## src/rtl/effect_pkg.sv

```systemverilog
// Shared types for the effect crossfade selector: FSM states, one-hot humidity zones
// and the stereo sample word layout {L,R}.
package effect_pkg;

  typedef enum logic [1:0] {
    STEADY  = 2'd0,
    PENDING = 2'd1,
    FADE    = 2'd2
  } sel_state_e;

  // One-hot {high,mid,low}, wired straight to the zone LEDs.
  typedef enum logic [2:0] {
    ZONE_LOW  = 3'b001,
    ZONE_MID  = 3'b010,
    ZONE_HIGH = 3'b100
  } zone_e;

  localparam int SAMPLE_DW = 16;

  typedef struct packed {
    logic signed [SAMPLE_DW-1:0] l;
    logic signed [SAMPLE_DW-1:0] r;
  } sample_t;

endpackage

```

## src/rtl/xfade_mac.sv

```systemverilog
// One-channel crossfade: (old*(2^F-g) + new*g) >>> F with floor rounding.
// With XFADE_SEL_FADE_EN undefined the old stream passes straight through.
module xfade_mac #(
  parameter int DW        = 16,
  parameter int FADE_LOG2 = 8
) (
  input  logic signed [DW-1:0]        old_s,
  input  logic signed [DW-1:0]        new_s,
  input  logic        [FADE_LOG2-1:0] g,
  output logic signed [DW-1:0]        mix
);

`ifdef XFADE_SEL_FADE_EN
  localparam int ACC_W = DW + FADE_LOG2 + 2;
  localparam int WGT_W = FADE_LOG2 + 2;

  // The weights sum to 2^F, so the floored result always lies between old and new.
  function automatic logic signed [DW-1:0] floor_shift(input logic signed [ACC_W-1:0] acc);
    return DW'(acc >>> FADE_LOG2);
  endfunction

  logic signed [WGT_W-1:0] w_new;
  logic signed [WGT_W-1:0] w_old;
  logic signed [ACC_W-1:0] prod_old;
  logic signed [ACC_W-1:0] prod_new;

  assign w_new    = signed'({2'b00, g});
  assign w_old    = signed'(WGT_W'(1 << FADE_LOG2)) - w_new;
  assign prod_old = ACC_W'(old_s) * ACC_W'(w_old);
  assign prod_new = ACC_W'(new_s) * ACC_W'(w_new);
  assign mix      = floor_shift(prod_old + prod_new);
`else
  logic unused_fade_inputs;

  assign unused_fade_inputs = ^{new_s, g};
  assign mix                = old_s;
`endif

endmodule

```

## src/rtl/effect_xfade_sel.sv

```systemverilog
// Selects one of NUM_FX wet streams or dry bypass, manually or by humidity zone with dwell,
// and crossfades between selections. Crossfade is built only with XFADE_SEL_FADE_EN defined.
module effect_xfade_sel
  import effect_pkg::*;
#(
  parameter int NUM_FX    = 3,
  parameter int DW        = 16,
  parameter int HUM_W     = 8,
  parameter int THRESH_LO = 40,
  parameter int THRESH_HI = 70,
  parameter int HYST      = 3,
  parameter int DWELL     = 4800,
  parameter int FADE_LOG2 = 8,
  parameter int FX_LOW    = 1,
  parameter int FX_MID    = 2,
  parameter int FX_HIGH   = 0
) (
  input  logic                        clk,
  input  logic                        rst,
  input  logic [HUM_W-1:0]            humidity,
  input  logic                        manual,
  input  logic [NUM_FX-1:0]           manual_en,
  input  logic [2*DW-1:0]             dry_sample,
  input  logic [NUM_FX*2*DW-1:0]      fx_sample,
  input  logic                        in_valid,
  output logic                        in_ready,
  output logic [2*DW-1:0]             out_sample,
  output logic                        out_valid,
  input  logic                        out_ready,
  output logic [$clog2(NUM_FX+1)-1:0] active_sel,
  output logic                        fading,
  output logic [2:0]                  zone
);

  localparam int SEL_W   = $clog2(NUM_FX + 1);
  localparam int SW      = 2 * DW;
  localparam int DWELL_W = (DWELL > 1) ? $clog2(DWELL) : 1;

  localparam logic [SEL_W-1:0]   DRY_SEL    = SEL_W'(NUM_FX);
  localparam logic [DWELL_W-1:0] DWELL_LAST = DWELL_W'(DWELL - 1);

  localparam int LO_UP = THRESH_LO + HYST;
  localparam int LO_DN = THRESH_LO - HYST;
  localparam int HI_UP = THRESH_HI + HYST;
  localparam int HI_DN = THRESH_HI - HYST;

  typedef struct packed {
    logic signed [DW-1:0] l;
    logic signed [DW-1:0] r;
  } chan_pair_t;

  function automatic logic [SEL_W-1:0] lowest_en(input logic [NUM_FX-1:0] en);
    logic [SEL_W-1:0] idx;
    idx = DRY_SEL;
    for (int i = NUM_FX - 1; i >= 0; i--) begin
      if (en[i]) idx = SEL_W'(i);
    end
    return idx;
  endfunction

  function automatic logic [SEL_W-1:0] zone_fx(input zone_e z);
    case (z)
      ZONE_LOW:  return SEL_W'(FX_LOW);
      ZONE_HIGH: return SEL_W'(FX_HIGH);
      default:   return SEL_W'(FX_MID);
    endcase
  endfunction

  sel_state_e       state_q, state_d;
  zone_e            zone_q, zone_d;
  logic [SEL_W-1:0] active_q, active_d;
  logic [SEL_W-1:0] pend_q, pend_d;
  logic [DWELL_W-1:0] dwell_q, dwell_d;
  logic [SEL_W-1:0] cand;
  logic [SEL_W-1:0] new_sel;
  logic [FADE_LOG2-1:0] g_mix;
  logic             acc;
  int               hum_i;

`ifdef XFADE_SEL_FADE_EN
  logic [SEL_W-1:0]     new_q, new_d;
  logic [FADE_LOG2-1:0] g_q, g_d;

  assign new_sel = new_q;
  assign g_mix   = g_q;
  assign fading  = (state_q == FADE);
`else
  assign new_sel = active_q;
  assign g_mix   = '0;
  assign fading  = 1'b0;
`endif

  assign in_ready   = !out_valid || out_ready;
  assign acc        = in_valid && in_ready;
  assign hum_i      = int'(humidity);
  assign cand       = manual ? lowest_en(manual_en) : zone_fx(zone_q);
  assign active_sel = active_q;
  assign zone       = zone_q;

  // Hysteresis applies only when leaving the current zone; at most one step per clock.
  always_comb begin
    zone_d = zone_q;
    case (zone_q)
      ZONE_LOW:  if (hum_i >= LO_UP) zone_d = ZONE_MID;
      ZONE_MID: begin
        if (hum_i < LO_DN)      zone_d = ZONE_LOW;
        else if (hum_i > HI_UP) zone_d = ZONE_HIGH;
      end
      ZONE_HIGH: if (hum_i <= HI_DN) zone_d = ZONE_MID;
      default:   zone_d = ZONE_MID;
    endcase
  end

  always_comb begin
    state_d  = state_q;
    active_d = active_q;
    pend_d   = pend_q;
    dwell_d  = dwell_q;
`ifdef XFADE_SEL_FADE_EN
    new_d    = new_q;
    g_d      = g_q;
`endif
    case (state_q)
      STEADY: begin
        if (cand != active_q) begin
          if (!manual) begin
            state_d = PENDING;
            pend_d  = cand;
            dwell_d = '0;
          end else if (acc) begin
`ifdef XFADE_SEL_FADE_EN
            state_d = FADE;
            new_d   = cand;
            g_d     = '0;
`else
            active_d = cand;
`endif
          end
        end
      end
      PENDING: begin
        // Switching to manual mid-dwell acts on the same clock, without waiting for a sample.
        if (manual) begin
          if (cand == active_q) begin
            state_d = STEADY;
          end else begin
`ifdef XFADE_SEL_FADE_EN
            state_d = FADE;
            new_d   = cand;
            g_d     = '0;
`else
            state_d  = STEADY;
            active_d = cand;
`endif
          end
        end else if (acc) begin
          if (cand == active_q) begin
            state_d = STEADY;
          end else if (cand != pend_q) begin
            pend_d  = cand;
            dwell_d = '0;
          end else if (dwell_q == DWELL_LAST) begin
`ifdef XFADE_SEL_FADE_EN
            state_d = FADE;
            new_d   = pend_q;
            g_d     = '0;
`else
            state_d  = STEADY;
            active_d = pend_q;
`endif
          end else begin
            dwell_d = dwell_q + 1'b1;
          end
        end
      end
`ifdef XFADE_SEL_FADE_EN
      FADE: begin
        if (acc) begin
          if (g_q == '1) begin
            state_d  = STEADY;
            active_d = new_q;
            g_d      = '0;
          end else begin
            g_d = g_q + 1'b1;
          end
        end
      end
`endif
      default: state_d = STEADY;
    endcase
  end

  always_ff @(posedge clk) begin
    if (!rst) begin
      state_q  <= STEADY;
      zone_q   <= ZONE_MID;
      active_q <= DRY_SEL;
      pend_q   <= DRY_SEL;
      dwell_q  <= '0;
`ifdef XFADE_SEL_FADE_EN
      new_q    <= DRY_SEL;
      g_q      <= '0;
`endif
    end else begin
      state_q  <= state_d;
      zone_q   <= zone_d;
      active_q <= active_d;
      pend_q   <= pend_d;
      dwell_q  <= dwell_d;
`ifdef XFADE_SEL_FADE_EN
      new_q    <= new_d;
      g_q      <= g_d;
`endif
    end
  end

  // Stage p0: stream selection and per-channel mix (combinational)
  chan_pair_t old_p0;
  chan_pair_t new_p0;
  logic signed [DW-1:0] mix_l_p0;
  logic signed [DW-1:0] mix_r_p0;

  always_comb begin
    old_p0 = dry_sample;
    new_p0 = dry_sample;
    for (int i = 0; i < NUM_FX; i++) begin
      if (active_q == SEL_W'(i)) old_p0 = fx_sample[i*SW +: SW];
      if (new_sel == SEL_W'(i))  new_p0 = fx_sample[i*SW +: SW];
    end
  end

  xfade_mac #(.DW(DW), .FADE_LOG2(FADE_LOG2)) u_mac_l (
    .old_s (old_p0.l),
    .new_s (new_p0.l),
    .g     (g_mix),
    .mix   (mix_l_p0)
  );

  xfade_mac #(.DW(DW), .FADE_LOG2(FADE_LOG2)) u_mac_r (
    .old_s (old_p0.r),
    .new_s (new_p0.r),
    .g     (g_mix),
    .mix   (mix_r_p0)
  );

  // Stage p1: output register, holds while the downstream FIFO is full
  always_ff @(posedge clk) begin
    if (!rst) begin
      out_valid  <= 1'b0;
      out_sample <= '0;
    end else if (acc) begin
      out_valid  <= 1'b1;
      out_sample <= {mix_l_p0, mix_r_p0};
    end else if (out_ready) begin
      out_valid  <= 1'b0;
    end
  end

endmodule
```

## config.mk

```make
export PLATFORM = asap7
export DESIGN_NAME = effect_xfade_sel
export DESIGN_NICKNAME = d
export VERILOG_FILES = /design/src/rtl/effect_pkg.sv /design/src/rtl/xfade_mac.sv /design/src/rtl/effect_xfade_sel.sv
export SDC_FILE = /design/constraint.sdc
export NUM_CORES = 1
export LEC_CHECK = 0
export BUFFER_PORTS_ARGS = -buffer_cell BUFx2_ASAP7_75t_R
export CORE_UTILIZATION = 40
export CORNER = BC
export CTS_BUF_LIST = BUFx4_ASAP7_75t_R BUFx8_ASAP7_75t_R BUFx16f_ASAP7_75t_R
export DETAILED_ROUTE_END_ITERATION = 7
export PLACE_DENSITY = 0.68
export SLEW_MARGIN = 20
export SYNTH_ARGS = -nofsm -noshare
export SYNTH_HDL_FRONTEND = slang
export SYNTH_SLANG_ARGS = --single-unit
```

## constraint.sdc

```tcl
# times in ps, capacitances in fF
create_clock -name clk -period 346 [get_ports clk]
set_input_delay 51.9 -clock clk [delete_from_list [all_inputs] [get_ports clk]]
set_output_delay 51.9 -clock clk [all_outputs]
set_load 2 [all_outputs]
```

==> results of run 1 <==
-- per-layer routing --
| layer | vias to the layer above | GRT usage, % | share of wire, % |
|---|---|---|---|
| M7 | - | 0 | 0 |
| M6 | 0 | 0 | 0 |
| M5 | 0 | 3.99 | 6.6 |
| M4 | 108 | 3.42 | 13 |
| M3 | 399 | 17.5 | 43 |
| M2 | 2904 | 22.1 | 37 |
| M1 | 2193 | - | - |
-- critical path, cell delays in order, from the launching register on --
cell and delay, ps:
DFFHQNx1 51, INVx2 12, AND4x2 34, OR3x2 19, AND5x2 50, AND5x2 47
NOR2x2 23, AO33x2 38
-- kinds of logic after synthesis --
logic type,Yosys count
AND/OR/NAND/NOR,186
AO/OA/AOI/OAI,175
buffers and inverters,109
flip-flops,54
XOR/XNOR,1
other,1
-- through the flow --
step	hold slack (ps)	cells	total power, mW	setup slack (ps)	utilization [%]
6_report	21.2	764	0.651	67.0	50.4
5_1_grt	20.2	764	0.673	58.6	50.4
4_1_cts	20.1	764	0.653	70.6	50.4
3_5_place_dp	51.0	756	0.535	40.8	49.9
3_3_place_gp	51.1	756	0.533	45.5	49.9
2_1_floorplan	51.2	526	0.472	80.5	-
-- report_power, final --
part | switching, mW | leakage, nW | internal [mW] | total [mW]
sequential | 0.00957 | 8.59 | 0.256 | 0.265
clock | 0.0837 | 0.560 | 0.0408 | 0.124
combinational | 0.116 | 37.7 | 0.145 | 0.261
-- worst paths after layout --
| kind | startpoint | end | slack (ps) | cells after the start |
|---|---|---|---|---|
| max reg2reg | zone[0] | dwell_q[3] | 67 | 7 |
| max | zone[0] | dwell_q[3] | 67 | 7 |
| min reg2reg | out_sample[20] | out_sample[20] | 52 | 2 |
| min | in_valid | out_valid | 21 | 3 |
-- flip-flops by register name, indices dropped and copies added (netlist names) --
signal,count
out_sample,32
dwell_q,13
zone,3
active_sel,2
pend_q,2
out_valid,1
state_q,1
-- final cells by class --
type / count / area, sq um
clock buffers: 5 / 0.510
well taps: 88 / 2.57
fillers: 805 / 71.2
repair buffers: 190 / 14.0
clock inverters: 3 / 0.248
multi-input cells: 362 / 36.6
tie cells: 1 / 0.0437
inverters: 61 / 2.73
flip-flops and latches: 54 / 15.7
-- synthesized netlist by cell type, types with 3 or more instances --
library cell,n,area [sq um]
OR4x1,7,0.714
OAI21x1,4,0.467
OR2x2,34,2.97
OA211x2,69,8.05
OR3x1,44,3.85
AO221x1,3,0.437
BUFx2,44,3.21
AND2x2,12,1.05
NAND2x1,5,0.437
AND4x1,7,0.714
AO33x2,4,0.583
AOI21x1,6,0.700
INVx1,59,2.58
DFFHQNx1,54,15.7
AO21x1,40,3.50
BUFx6f,3,0.437
AO222x2,4,0.700
AND5x1,5,0.583
AND3x1,49,4.29
NOR2x1,13,1.14
OA21x2,44,4.49
==> flow_summary.ini, run 1 <==
[power_and_ir_drop]
peakVddDrop_uv = 2640
p_per_area_mw_per_mm2 = 8990
p_leak_nw = 46.9

[placed_design]
place_area_sq_um = 71.7
hpwl_um = 1180
routabilityCongestion = 0.610
port_buffers = 182

[logic_synthesis]
synth-simple-area-share_pct = 29.6
ys_seq_area_share_pct = 26.8
synth_cell_types = 34
synth-seq-cells = 54
synth_xor_area_share_pct = 0.273
synth_area_sq_um = 58.8
synth_comb_area_leader = compound AO/OA/AOI/OAI gates
yosysWarnings = 1
synthCells = 526
synth_fp_nets = 670
async_reset_ff_share_pct = 0
synth-adder-area-share_pct = 0
synth_compound_area_share_pct = 32.4
syn_avg_cell_area_sq_um = 0.112
ys.flop_type = DFFHQNx1

[sta]
max_freq_mhz = 3580
drv_slew = 0
finalCriticalPeriod_ps = 279
maxSlewHeadroom_pct = 59.4
setup-tns-final_ps = 0
finalCritPeriodShare_pct = 80.6
clock_skew_ps = 2.91
setup_viol = 0
rsz0062_at_grt = no
hold_viol = 0
tightest_slew_ps = 130

[die]
io_pins = 184
fp.dieW_um = 14.1
dieArea_sq_um = 200
die_y_um = 14.1
rows = 44
start_util_pct = 40.9
core_area_sq_um = 144

[job]
maxCapViolCount = 0

[layout]
nets = 819
num_antenna_cells = 0
final_cell_mix = BUFx2, OA211x2, INVx1
post_route_cells_drive_above_1_share_pct = 55.3
layout_commonest_cell = BUFx2
syn_to_final_growth_pct = 23.1
final_cell_area_sq_um = 72.5

[clock_network]
cts_hold_buf = 0
clock_latency_ps = 46
cts_made_buffers = 5
htreeDepth = 2
cts_setup_buffers = 0
root_buffer = BUFx4
cts_resized = 0
cts_max_path_buffers = 2
cts_sinks = 54
clk_pin_slew_worst_paths_ps = 23
cts_tree = done

[critical_path]
worstPathRequired_ps = 392
end_kind = flip-flop
critical_path_class = flip-flop to flip-flop
critPathLaunchType = flip-flop
cp_max_fo = 18
arrival_ps = 325

[route]
vias_per_cell = 7.34
vias = 5604
route.detailed.drc = 0
wl_m4_um = 211
dr.pass1.iters = 4
wl_m3_um = 699
ant_nets = 0
drt_wl_total_um = 1610
wl_m2_um = 592
wl_per_cell_um = 2.11
first_iter_violations = 129

[global_route]
overflow = 0
grt_max_degree = 66
grt_pass1_vias = 5347
grtUsageTotal_pct = 9.59
grt_pass1_wl_um = 2500

[worst_hold_path]
min_path_type = input port to flip-flop

[outcome]
status = finished, final reports clean
No activity file was read; power rests on OpenSTA's default activity.
==> run 2, diff against run 1 <==
--- a/config.mk
+++ b/config.mk
@@ -5,12 +5,13 @@
 export SDC_FILE = /design/constraint.sdc
 export NUM_CORES = 1
 export LEC_CHECK = 0
+export ABC_AREA = 1
 export BUFFER_PORTS_ARGS = -buffer_cell BUFx2_ASAP7_75t_R
 export CORE_UTILIZATION = 40
 export CORNER = BC
 export CTS_BUF_LIST = BUFx4_ASAP7_75t_R BUFx8_ASAP7_75t_R BUFx16f_ASAP7_75t_R
 export DETAILED_ROUTE_END_ITERATION = 7
-export PLACE_DENSITY = 0.68
+export PLACE_DENSITY = 0.7
 export SLEW_MARGIN = 20
 export SYNTH_ARGS = -nofsm -noshare
 export SYNTH_HDL_FRONTEND = slang
==> constraint.sdc (replaced) <==
# times in ps, capacitances in fF
create_clock -name clk -period 220 [get_ports clk]
set_input_delay 33 -clock clk [delete_from_list [all_inputs] [get_ports clk]]
set_output_delay 33 -clock clk [all_outputs]
set_load 2 [all_outputs]
==> flow_summary.ini, run 2 <==
[outcome]
status = finished, violations left
violations = negative setup slack

[clock_network]
root_buffer = BUFx4
cts_max_path_buffers = 2
htreeDepth = 2
clk_pin_slew_worst_paths_ps = 23
clock_latency_ps = 45
cts_sinks = 54
cts_tree = done
cts_made_buffers = 5

[critical_path]
critical_path_class = flip-flop to flip-flop
arrival_ps = 256
worstPathRequired_ps = 255
end_kind = flip-flop
slowest_delay_ps = 55
critPathLaunchType = flip-flop
cp_slowest_cell = DFFHQNx2
cp_max_fo = 4
path_cells = BUFx3 > OAI21x1 > OAI21x1 > BUFx6f > XOR2x1 > AOI21x1 > NAND2x2 > NOR2x2 > BUFx3 > NAND2x1 > AOI21x1

[layout]
post_route_cells_drive_above_1_share_pct = 46.9
ff_latch_area_sq_um = 15.8
final_cell_mix = BUFx2, AO21x1, INVx1
num_antenna_cells = 0
largest_reg_flops = 32
fillers = 823
syn_to_final_growth_pct = 30.4
final_cell_area_sq_um = 79.3
regMostFlops = out_sample
nets = 863
utilization_pct = 53.3
finalNonFillerCells = 810
multiInputGateArea_sq_um = 38.6
layout_commonest_cell = BUFx2

[logic_synthesis]
syn_avg_cell_area_sq_um = 0.116
synth_top_area_share_pct = 25.9
synth_top_cell_by_area = DFFHQNx1
yosysWarnings = 1
synth_area_sq_um = 60.8
synth_common_cells = AO21x1, INVx1, DFFHQNx1
synth_area_leaders = DFFHQNx1, AO21x1, AOI21x1, INVx1, OAI21x1
synth_cell_types = 33
async_reset_ff_share_pct = 0
synth_most_common_cell = AO21x1
synth-seq-cells = 54
ys_seq_area_share_pct = 25.9
synthCells = 523
synth_fp_nets = 667
ys.flop_type = DFFHQNx1

[placed_design]
place_area_sq_um = 77.4
routabilityCongestion = 0.569
dp.cells = 797
hpwl_um = 1240
port_buffers = 182
dp_slack_ps = -9.67

[route]
wl_m2_um = 598
dr.pass1.iters = 4
vias = 5339
route.detailed.drc = 0
first_iter_violations = 93
wl_per_cell_um = 1.93
wl_m3_um = 702
drt_wl_total_um = 1560
wl_m4_um = 177
ant_nets = 0
vias_per_cell = 6.59

[sta]
maxSlewHeadroom_pct = 66.3
finalCritPeriodShare_pct = 101
drv_slew = 0
clock_skew_ps = 2.96
max_freq_mhz = 4510
rsz0062_at_grt = yes
setup_viol = 5
setup_ws_ps = -1.54
fin_hold_ws_ps = 8.40
finalCriticalPeriod_ps = 222
tightest_slew_ps = 108
hold_viol = 0

[die]
core_area_sq_um = 149
dieArea_sq_um = 205
die_y_um = 14.3
start_util_pct = 40.9
fp.dieW_um = 14.3
rows = 45
io_pins = 184

[global_route]
grt_pass1_wl_um = 2470
grtUsageTotal_pct = 9.14
grt_pass1_vias = 5191
overflow = 0
grt_max_degree = 44

[power_and_ir_drop]
p_leak_nw = 47.6
peakVddDrop_uv = 5440
p_per_area_mw_per_mm2 = 16000

[worst_hold_path]
min_path_type = input port to flip-flop

[job]
maxCapViolCount = 0
[run 2: cell types whose count changed in the layout (fill, tap and decap cells not counted), moves of 13 or more]
cell,before,now
OR3x1,44,0
AO21x1,40,77
AO22x1,0,21
OR2x2,34,2
OAI21x1,4,26
OA21x2,44,25
NOR2x1,13,31
AND3x1,49,7
BUFx3,7,33
OA211x2,69,23
INVx1,59,72
NAND2x1,5,33
AOI21x1,6,39
[run 2: final cells by class]
| class | count | area share (%) |
|---|---|---|
| clock buffers | 7 | 1.27 |
| clock inverters | 1 | 0.147 |
| inverters | 77 | 4.37 |
| multi-input cells | 355 | 48.7 |
| flip-flops and latches | 54 | 19.9 |
| well taps | 90 | 3.31 |
| tie cells | 1 | 0.0551 |
| repair buffers | 225 | 22.3 |
[run 2: final timing paths]
check	end	from	slack (ps)	depth (start not counted)
worst max-delay path	dwell_q[8]	zone[2]	-2	11
worst min-delay path	out_valid	out_ready	8	3
worst max register to register	dwell_q[8]	zone[2]	-2	11
worst min register to register	dwell_q[3]	dwell_q[3]	51	3
[run 2: where the power goes]
part / internal [mW] / switching [mW] / total [mW]
sequential: 0.416 / 0.0225 / 0.439
combinational: 0.284 / 0.298 / 0.582
clock: 0.121 / 0.129 / 0.250
[run 2: worst max-delay path, delay by kind of cell, from the launching register on]
kind / cells / cell delay (ps)
buffers and inverters: 3 / 56
and+or+nand+nor: 3 / 33
AOI/OAI and AO/OA: 4 / 46
xor gates and xnor gates: 1 / 18
DFF: 1 / 55
[run 2: cell families after synthesis]
family | count (synthesis) | share of synthesized area, %
compound gates | 223 | 39.5
xor+xnor | 15 | 4.00
buf+inv | 113 | 10.7
flops | 54 | 25.9
other cells | 1 | 0.0719
simple gates | 117 | 19.8
[run 2: repair_timing]
item,in CTS,in global routing
hold buffers,1,0
setup buffers,2,2
pin swaps,3,12
endpoints found under the setup margin,15,18
hold endpoints to repair,1,0
resized for setup,7,2
[run 2: layer usage]
metal  GRT usage (%)  up-vias  share of wire [%]
M7                 0        -                  0
M6                 0        0                  0
M5              3.13        0                5.4
M4              3.10       85                 11
M3              17.6      329                 45
M2              20.7     2783                 38
M1                 -     2142                  -
[run 2: per-stage QoR]
| stage | TNS, ps | total power [mW] |
|---|---|---|
| 2_1_floorplan | -0.512 | 0.868 |
| 3_3_place_gp | -30.2 | 1.01 |
| 3_5_place_dp | -121 | 1.02 |
| 4_1_cts | -0.533 | 1.27 |
| 5_1_grt | -95.5 | 1.31 |
| 6_report | -3.54 | 1.27 |
==> run 3, diff against run 2 <==
--- a/config.mk
+++ b/config.mk
@@ -6,12 +6,14 @@
 export NUM_CORES = 1
 export LEC_CHECK = 0
 export ABC_AREA = 1
-export BUFFER_PORTS_ARGS = -buffer_cell BUFx2_ASAP7_75t_R
+export ABC_CLOCK_PERIOD_IN_PS = 220
+export BUFFER_PORTS_ARGS = -buffer_cell BUFx4_ASAP7_75t_R
 export CORE_UTILIZATION = 40
 export CORNER = BC
 export CTS_BUF_LIST = BUFx4_ASAP7_75t_R BUFx8_ASAP7_75t_R BUFx16f_ASAP7_75t_R
 export DETAILED_ROUTE_END_ITERATION = 7
 export PLACE_DENSITY = 0.7
+export SKIP_CTS_REPAIR_TIMING = 1
 export SLEW_MARGIN = 20
 export SYNTH_ARGS = -nofsm -noshare
 export SYNTH_HDL_FRONTEND = slang
==> flow_summary.ini, run 3 (synthesis results as in run 2) <==
[layout]
regMostFlops = out_sample
layout_commonest_cell = BUFx4
largest_reg_flops = 32
final_cell_area_sq_um = 85.1
post_route_cells_drive_above_1_share_pct = 47.4
nets = 863
finalNonFillerCells = 810
utilization_pct = 57.2
num_antenna_cells = 0
final_cell_mix = BUFx4, AO21x1, INVx1
syn_to_final_growth_pct = 39.9
fillers = 818

[power_and_ir_drop]
swShare_pct = 34.2
intPower_uw = 870
power_mw = 1.32
p_comb_share_pct = 49.2
p_per_area_mw_per_mm2 = 15500
switchingPower_uw = 452
pwr-share-clk_pct = 17.8
seqPwrFrac_pct = 33.0
p_leak_nw = 54.3
peakVddDrop_uv = 5840

[critical_path]
cp_top_family = flip-flops
cp.buffers_inverters = 2
critical_path_class = flip-flop to flip-flop
arrival_ps = 255
worstPathRequired_ps = 255
cp_slowest_cell = DFFHQNx2
path_cells = NAND2x2 > NOR2x1 > OAI21x1 > BUFx6f > XOR2x1 > AOI21x1 > NAND2x2 > BUFx12f > OAI21x1 > NAND3x1
critPathLaunchType = flip-flop
end_kind = flip-flop
cp_max_fo = 15
slowest_delay_ps = 59

[placed_design]
dp.cells = 798
port_buffers = 182
routabilityCongestion = 0.582
place_area_sq_um = 83.0
hpwl_um = 1300
dp_slack_ps = -9.18

[clock_network]
cts_made_buffers = 5
cts_sinks = 54
root_buffer = BUFx4
cts_max_path_buffers = 2
cts_tree = done
clk_pin_slew_worst_paths_ps = 24
clock_latency_ps = 46
htreeDepth = 2

[global_route]
grt_pass1_wl_um = 2550
overflow = 0
grt_max_degree = 44
grt_pass1_vias = 5105
grtUsageTotal_pct = 9.51

[sta]
clock_skew_ps = 4.17
setup_ws_ps = -0.889
setup_viol = 2
maxSlewHeadroom_pct = 71.3
tightest_slew_ps = 91.9
finalCriticalPeriod_ps = 221
setup-tns-final_ps = -1.61
drv_slew = 0
fin_hold_ws_ps = 4.73
finalCritPeriodShare_pct = 100
rsz0062_at_grt = yes
max_freq_mhz = 4530
hold_viol = 0

[route]
wl_m4_um = 185
route.detailed.drc = 0
dr.pass1.iters = 3
drt_wl_total_um = 1620
vias = 5409
ant_nets = 0
first_iter_violations = 86
vias_per_cell = 6.68
wl_m2_um = 615
wl_per_cell_um = 2.00
wl_m3_um = 741

[die]
fp.dieW_um = 14.3
core_area_sq_um = 149
dieArea_sq_um = 205
start_util_pct = 40.9
rows = 45
die_y_um = 14.3
io_pins = 184

[outcome]
status = finished, violations left
violations = negative setup slack

[job]
maxCapViolCount = 0

[worst_hold_path]
min_path_type = input port to flip-flop
run 3: power groups by stage:
| stage | Sequential, mW | Combinational [mW] | Clock, mW |
|---|---|---|---|
| global route | 0.438 | 0.675 | 0.248 |
| floorplan | 0.443 | 0.425 | 0 |
| detailed placement | 0.450 | 0.635 | 0 |
| global placement | 0.449 | 0.631 | 0 |
| CTS | 0.435 | 0.637 | 0.240 |
| finish | 0.436 | 0.650 | 0.236 |
run 3: area by class of cell:
type / instances / area [sq um] / area share, %
repair buffers: 225 / 23.3 / 27.3
multi-input cells: 355 / 38.9 / 45.7
tie cells: 1 / 0.0437 / 0.0514
inverters: 77 / 3.47 / 4.08
clock inverters: 1 / 0.0729 / 0.0856
flip-flops and latches: 54 / 15.8 / 18.5
clock buffers: 7 / 0.933 / 1.10
well taps: 90 / 2.62 / 3.08
run 3: worst paths after layout:
kind / cells past startpoint / slack (ps) / start / end
worst min register to register: 3 / 51 / dwell_q[3] / dwell_q[3]
worst min-delay path: 2 / 5 / in_valid / out_valid
worst max-delay path: 10 / -0.9 / zone[1] / pend_q[0]
worst max register to register: 10 / -0.9 / zone[1] / pend_q[0]
run 3: metal layers:
metal / up-vias / share of wire, % / global-route usage [%]
M4: 93 / 11 / 3.10
M1: 2143 / - / -
M7: - / 0 / 0
M5: 0 / 4.9 / 2.96
M6: 0 / 0 / 0
M3: 370 / 46 / 18.3
M2: 2803 / 38 / 22.0
run 3: worst reg2reg max path, stage by stage (launching register included):
cell and delay [ps]:
DFFHQNx2 59, NAND2x2 14, NOR2x1 12, OAI21x1 16
BUFx6f 17, XOR2x1 16, AOI21x1 15, NAND2x2 17
BUFx12f 21, OAI21x1 12, NAND3x1 13
